<file path="src/rtl/pipelined_adder_sub.sv">
// pipelined_adder_sub: segmented ripple-carry adder/subtractor that resolves one carry segment per pipeline stage
module pipelined_adder_sub #(
  parameter int WIDTH     = 16,
  parameter int SEG_WIDTH = 4
) (
  input  logic             Clock,
  input  logic             Reset,
  input  logic             En,
  input  logic             in_valid,
  input  logic [WIDTH-1:0] A,
  input  logic [WIDTH-1:0] B,
  input  logic             C_in,
  input  logic             Sub,
  output logic             out_valid,
  output logic [WIDTH-1:0] sum,
  output logic             C_out,
  output logic             Overflow
);
  localparam int NUM_STAGES = WIDTH / SEG_WIDTH;
  localparam int L = NUM_STAGES - 1;
  if (SEG_WIDTH < 1 || WIDTH % SEG_WIDTH != 0) begin : g_bad_width
    $error("WIDTH must be a positive multiple of SEG_WIDTH");
  end
  logic [WIDTH-1:0]   r_a [NUM_STAGES];
  logic [WIDTH-1:0]   r_b [NUM_STAGES];
  logic [WIDTH-1:0]   r_s [NUM_STAGES];
  logic               r_c [NUM_STAGES];
  logic               r_v [NUM_STAGES];
  logic [SEG_WIDTH:0] w_seg [NUM_STAGES];
  logic [WIDTH-1:0]   w_s [NUM_STAGES];
  logic               w_c [NUM_STAGES];
  logic               w_ovf;
  always_comb begin
    for (int s = 0; s < NUM_STAGES; s++) begin
      w_seg[s] = {1'b0, r_a[s][s*SEG_WIDTH +: SEG_WIDTH]} + {1'b0, r_b[s][s*SEG_WIDTH +: SEG_WIDTH]}
               + {{SEG_WIDTH{1'b0}}, r_c[s]};
      w_s[s] = r_s[s];
      w_s[s][s*SEG_WIDTH +: SEG_WIDTH] = w_seg[s][SEG_WIDTH-1:0];
      w_c[s] = w_seg[s][SEG_WIDTH];
    end
  end
  // a^b^sum at the MSB recovers the carry into that bit
  assign w_ovf = r_a[L][WIDTH-1] ^ r_b[L][WIDTH-1] ^ w_s[L][WIDTH-1] ^ w_c[L];
  always_ff @(posedge Clock) begin
    if (Reset) begin
      for (int s = 0; s < NUM_STAGES; s++) r_v[s] <= 1'b0;
      out_valid <= 1'b0;
      sum       <= '0;
      C_out     <= 1'b0;
      Overflow  <= 1'b0;
    end else if (En) begin
      r_v[0] <= in_valid;
      r_a[0] <= A;
      r_b[0] <= Sub ? ~B : B;
      r_c[0] <= C_in ^ Sub;
      r_s[0] <= '0;
      for (int s = 1; s < NUM_STAGES; s++) begin
        r_v[s] <= r_v[s-1];
        r_a[s] <= r_a[s-1];
        r_b[s] <= r_b[s-1];
        r_c[s] <= w_c[s-1];
        r_s[s] <= w_s[s-1];
      end
      out_valid <= r_v[L];
      if (r_v[L]) begin
        sum      <= w_s[L];
        C_out    <= w_c[L];
        Overflow <= w_ovf;
      end
    end
  end
endmodule

</file>
<file path="config.mk">
export PLATFORM = ihp-sg13g2
export DESIGN_NAME = pipelined_adder_sub
export DESIGN_NICKNAME = d
export VERILOG_FILES = /design/src/rtl/pipelined_adder_sub.sv
export SDC_FILE = /design/constraint.sdc
export NUM_CORES = 1
export LEC_CHECK = 0
export BUFFER_PORTS_ARGS = -buffer_cell sg13g2_buf_2
export CAP_MARGIN = 0
export CELL_PAD_IN_SITES_DETAIL_PLACEMENT = 0
export CELL_PAD_IN_SITES_GLOBAL_PLACEMENT = 1
export CORE_ASPECT_RATIO = 0.9
export CORE_MARGIN = 22
export CORE_UTILIZATION = 45
export CTS_BUF_LIST = sg13g2_buf_8
export DETAILED_ROUTE_END_ITERATION = 6
export MAX_ROUTING_LAYER = Metal4
export PLACE_DENSITY_LB_ADDON = 0.1
export SLEW_MARGIN = 20
export SYNTH_ARGS = -nofsm -noshare
export SYNTH_HDL_FRONTEND = slang
export SYNTH_SLANG_ARGS = --single-unit
</file>
<file path="constraint.sdc">
create_clock -name Clock -period 1.15 [get_ports Clock]
set_clock_uncertainty 0.2 [all_clocks]
set_input_delay 0.2875 -clock Clock [delete_from_list [all_inputs] [get_ports Clock]]
set_output_delay 0.2875 -clock Clock [all_outputs]
set_load 0.005 [all_outputs]
</file>
# --- Yosys cells after proc, flatten, opt, wreduce, memory -nomap -nowiden ---
# Memory sizes are Yosys's and may differ from the RTL's. A register that Yosys moved wholly into a read port is not among the register bits.
# Cells that the tools add are included.
word_totals:
  reg_bits: 19
  mem_bits_rw: 200
  input_bits: 38
  output_inout_bits: 19
  word_cells: 37
  memories: 5
memory_table:
  columns: ["name", "words", "width", "rd", "rd_ports_with_merged_regs", "write_ports", "line", "rtl"]
  rows:
  - ["r_a", 4, 16, 4, 0, 4, "24", "logic [WIDTH-1:0] r_a [NUM_STAGES];"]
  - ["r_b", 4, 16, 4, 0, 4, "25", "logic [WIDTH-1:0] r_b [NUM_STAGES];"]
  - ["r_s", 4, 16, 4, 1, 4, "26", "logic [WIDTH-1:0] r_s [NUM_STAGES];"]
  - ["r_c", 4, 1, 4, 0, 4, "27", "logic r_c [NUM_STAGES];"]
  - ["r_v", 4, 1, 4, 0, 4, "28", "logic r_v [NUM_STAGES];"]
classes:
  add_sub_neg: 8
  n_mux: 10
  bitwise: 9
  n_reduce_logical: 1
ops:
  columns: ["op", "n"]
  rows:
  - ["$add A4 B4 Y5", 4]
  - ["$add A5 B1 Y5", 4]
  - ["$mux W16", 1]
  - ["$not A16 Y16", 1]
  - ["$mux W1", 9]
  - ["$or A1 B1 Y1", 4]
  - ["$xor A1 B1 Y1", 4]
  - ["$reduce_and A2 Y1", 1]

# --- Longest topological paths before layout ---
depth:
  ltp_word: 4
  depth_mapped: 7

# --- Worst setup path after synthesis ---
# Ideal clock, no wire load.
synth_timing:
  path_kind: "in2reg"
  startpoint: "in Reset"
  endpoint: "mem r_b[2][8]"
  setup_ps: 123
  arrival_ps: 889
  required_ps: 827
  path_slack_ps: -62
  stages: 6
  path_buffers: 4
  cell_sequence: "buf_2 > nor2b_1 > buf_2 > buf_8 > buf_8 > mux2_2"
synth_lines:
  columns: ["element", "line", "rtl"]
  rows:
  - ["start, declared", "7", "input logic Reset,"]
  - ["end, declared", "25", null]

==> metrics <==
DR WL Metal4 around 81 um; Metal2 WL roughly 9000 um; Final #Nets between 800 and 900; Clock Tree Buf Depth 3; Mapped Area roughly 11,000 sq um; register bit count reported by yosys 131; final hold violations 0; Mapped Cells 492; Post-Route WL between 15,000 and 20,000 um; status finished with violations; Worst EP arrival approximately 1.1 ns; Critical Path Start Type flop; Max Fclk roughly 840 MHz; root buf cell buf_8; first-pass GRT wire length 26,040 um; fin util 0.6175; H-tree depth 5; # rows 38; via count approximately 3,900; highest metal used Metal4; Relative slew margins 0.9241; Worst Hold Launch B[15]; Max VDD drop about 14 mV; share of cells above drive strength 1 0.1980; die area between 30,000 and 40,000 sq um; final-layout fill cell count about 1,200; area growth from synthesis to layout 34.88%; Area after DPL ~13,000 sq um; Clock Latency Late Sink 0.30 ns; Die X 206.1 um; CTS Sinks between 100 and 150; max-fanout violation count 1; tap cell count 0; Die Span Y 189.9 um; max-slew violation count 0; GRT Total Usage 0.07940; Hold Path Stages 3; routed len/inst 20.04 um; failing checks fanout limit, setup timing; HP Class input pin to flop; Max-cap violations 0; post-DR vias/cell around 4.8; Finished Cell Area approximately 14,000 sq um; fin crit share 1.035; number of global-route vias before repair approximately 4,300; worst reg2reg path depth 6; CTS tree done; final antenna-violating net count 0; library cells used by synthesis 31; starting density of the core 0.4578; Critical Path End Type flop; min Tclk post-route roughly 1.2 ns; WS Path Type flop to flop; RSZ-0062 raised after global routing yes; Diodes inserted 0; grt ovf 0; final-report setup violation count 3; min setup slack post-route -0.04070 ns; HPWL after DPL approximately 12,000 um; routability cong. a little over 0.6; DRT Pass-1 Iters 4; CTS buffer count just under 50; YS warnings 2; CTS clk-pin slew, worst paths 0.02 ns; mean post-synth cell area 21.62 sq um; Leak between 600 and 700 nW; Critical path origin r_b[3][12]$_DFFE_PP_; CP max FO 5; Metal3 routed WL 7257 um; number of port buffers 56; IO Pins 57; sequential fraction of the synthesis area 0.6033; drc violations 0; largest net degree at the start of global routing 17; footprint of the multi-input gates around 3800 sq um; Pwr per Cell Area about 1000 nW/um^2; CORE AREA between 20,000 and 25,000 sq um; Worst-Margin Slew around 0.19 ns; starting DRC count in detailed routing roughly 100; CP required about 1.1 ns; RR Startpoint r_b[3][12]$_DFFE_PP_; storage element area around 6400 sq um; antenna violations before repair 0
## critical path, stage by stage (launching register included)
cell      delay [ns]
dfrbpq_2        0.20
a21oi_2         0.08
or3_1           0.14
nand3b_1        0.10
buf_1           0.10
a21oi_1         0.08
nor4_2          0.14
## power breakdown
part / internal, mW / total [mW] / switching (mW)
registers: 7.60 / 8.07 / 0.469
clock network: 3.12 / 4.56 / 1.44
logic: 1.11 / 1.88 / 0.777
## metal layers
metal	GRT usage	vias up
Metal5	-	-
Metal4	0	0
Metal3	0.09764	17
Metal2	0.1355	1588
Metal1	-	2264
## area by class of cell
cell class                 instances  share of cell area
sequential                       131              0.4485
multi-input combinational        322              0.2648
timing repair buffer             162              0.1368
clock buffer                      49             0.08055
tie                              131             0.06626
inverter                           5            0.001897
clock inverter                     3            0.001138
## stage by stage
stage                     setup WS (ns)  power (mW)  hold WS (ns)  instances  TNS (ns)
after CTS                      -0.02533       14.58       0.01386        798  -0.05956
after detailed placement        -0.2832       9.861       0.07661        709    -12.41
after global placement          -0.1643       9.784       0.07180        708    -9.972
after global routing            -0.1306       15.18       0.03794        803   -0.5936
after floorplan                -0.01603       9.360       0.06205        622   -0.3017
final                          -0.04070       14.51       0.02723        803  -0.09987
## synthesized netlist by cell type
cell type / number / area (sq um)
xor2_1: 7 / 101.6
o21ai_1: 42 / 381.0
nor2_1: 10 / 72.58
nor3_1: 2 / 18.14
a21oi_2: 1 / 14.52
a21oi_1: 29 / 263.1
nor2_2: 1 / 10.89
nand4_1: 1 / 10.89
a22oi_1: 3 / 32.55
nand2b_1: 7 / 63.50
nor2b_1: 4 / 36.29
nand3b_1: 2 / 25.40
inv_1: 5 / 27.22
or2_1: 2 / 18.14
buf_8: 7 / 165.1
a221oi_1: 2 / 29.03
and4_1: 2 / 29.03
buf_2: 18 / 163.3
mux2_1: 73 / 1325
xnor2_1: 40 / 580.6
or3_1: 1 / 12.70
a21o_1: 4 / 50.80
tiehi: 1 / 7.258
nand2_1: 78 / 566.1
nand3_1: 7 / 63.50
buf_4: 3 / 43.55
and2_1: 1 / 9.072
mux2_2: 1 / 19.96
nor4_2: 2 / 43.55
buf_1: 5 / 36.29
dfrbpq_1: 131 / 6418
## registers in the layout, summed over array words and instances, names as in the netlist
signal / count
C_out: 1
Overflow: 1
out_valid: 1
r_a: 40
r_b: 40
r_c: 4
r_s: 24
r_v: 4
sum: 16
## logic make-up (layout without fill, tap and decap cells)
group	Yosys count	after routing	share of synthesized area
AO/OA/AOI/OAI	81	81	0.07248
multiplexers	74	74	0.1264
other	1	131	0.0006823
flip-flops	131	131	0.6033
AND/OR/NAND/NOR	120	120	0.09210
buffers and inverters	38	219	0.04094
XOR/XNOR	47	47	0.06413
## layout by cell type, fill, tap and decap left out, types with 3 or more instances in the layout
cell type and count:
tiehi 131, dfrbpq_1 121, nand2_1 77, mux2_1 73, buf_2 65, buf_8 63
o21ai_1 42, xnor2_1 40, buf_1 39, dlygate4sd3_1 33, a21oi_1 27, dfrbpq_2 10
buf_4 9, inv_1 8, nor2_1 8, nand2b_1 7, nand3_1 7, xor2_1 7
nor2b_1 4, a21o_1 4, a21oi_2 3, nor2_2 3, a22oi_1 3
## repair_timing
item                                   CTS  global route
endpoints found under the hold margin   33             0
hold buffers                            33             0
resized for setup                        5            12
pin swaps                                8            12
gates cloned                             0             0
setup buffers                            4             5
setup endpoints to repair                7            12
## worst paths after layout
path	to	slack, ns
max	sum[15]$_SDFFE_PP0P_	-0.04
min	r_b[0][15]$_DFFE_PP_	0.03
max reg2reg	sum[15]$_SDFFE_PP0P_	-0.04
min reg2reg	r_b[0][12]$_DFFE_PP_	0.08
Note: power is estimated with default switching activity, not from simulation.
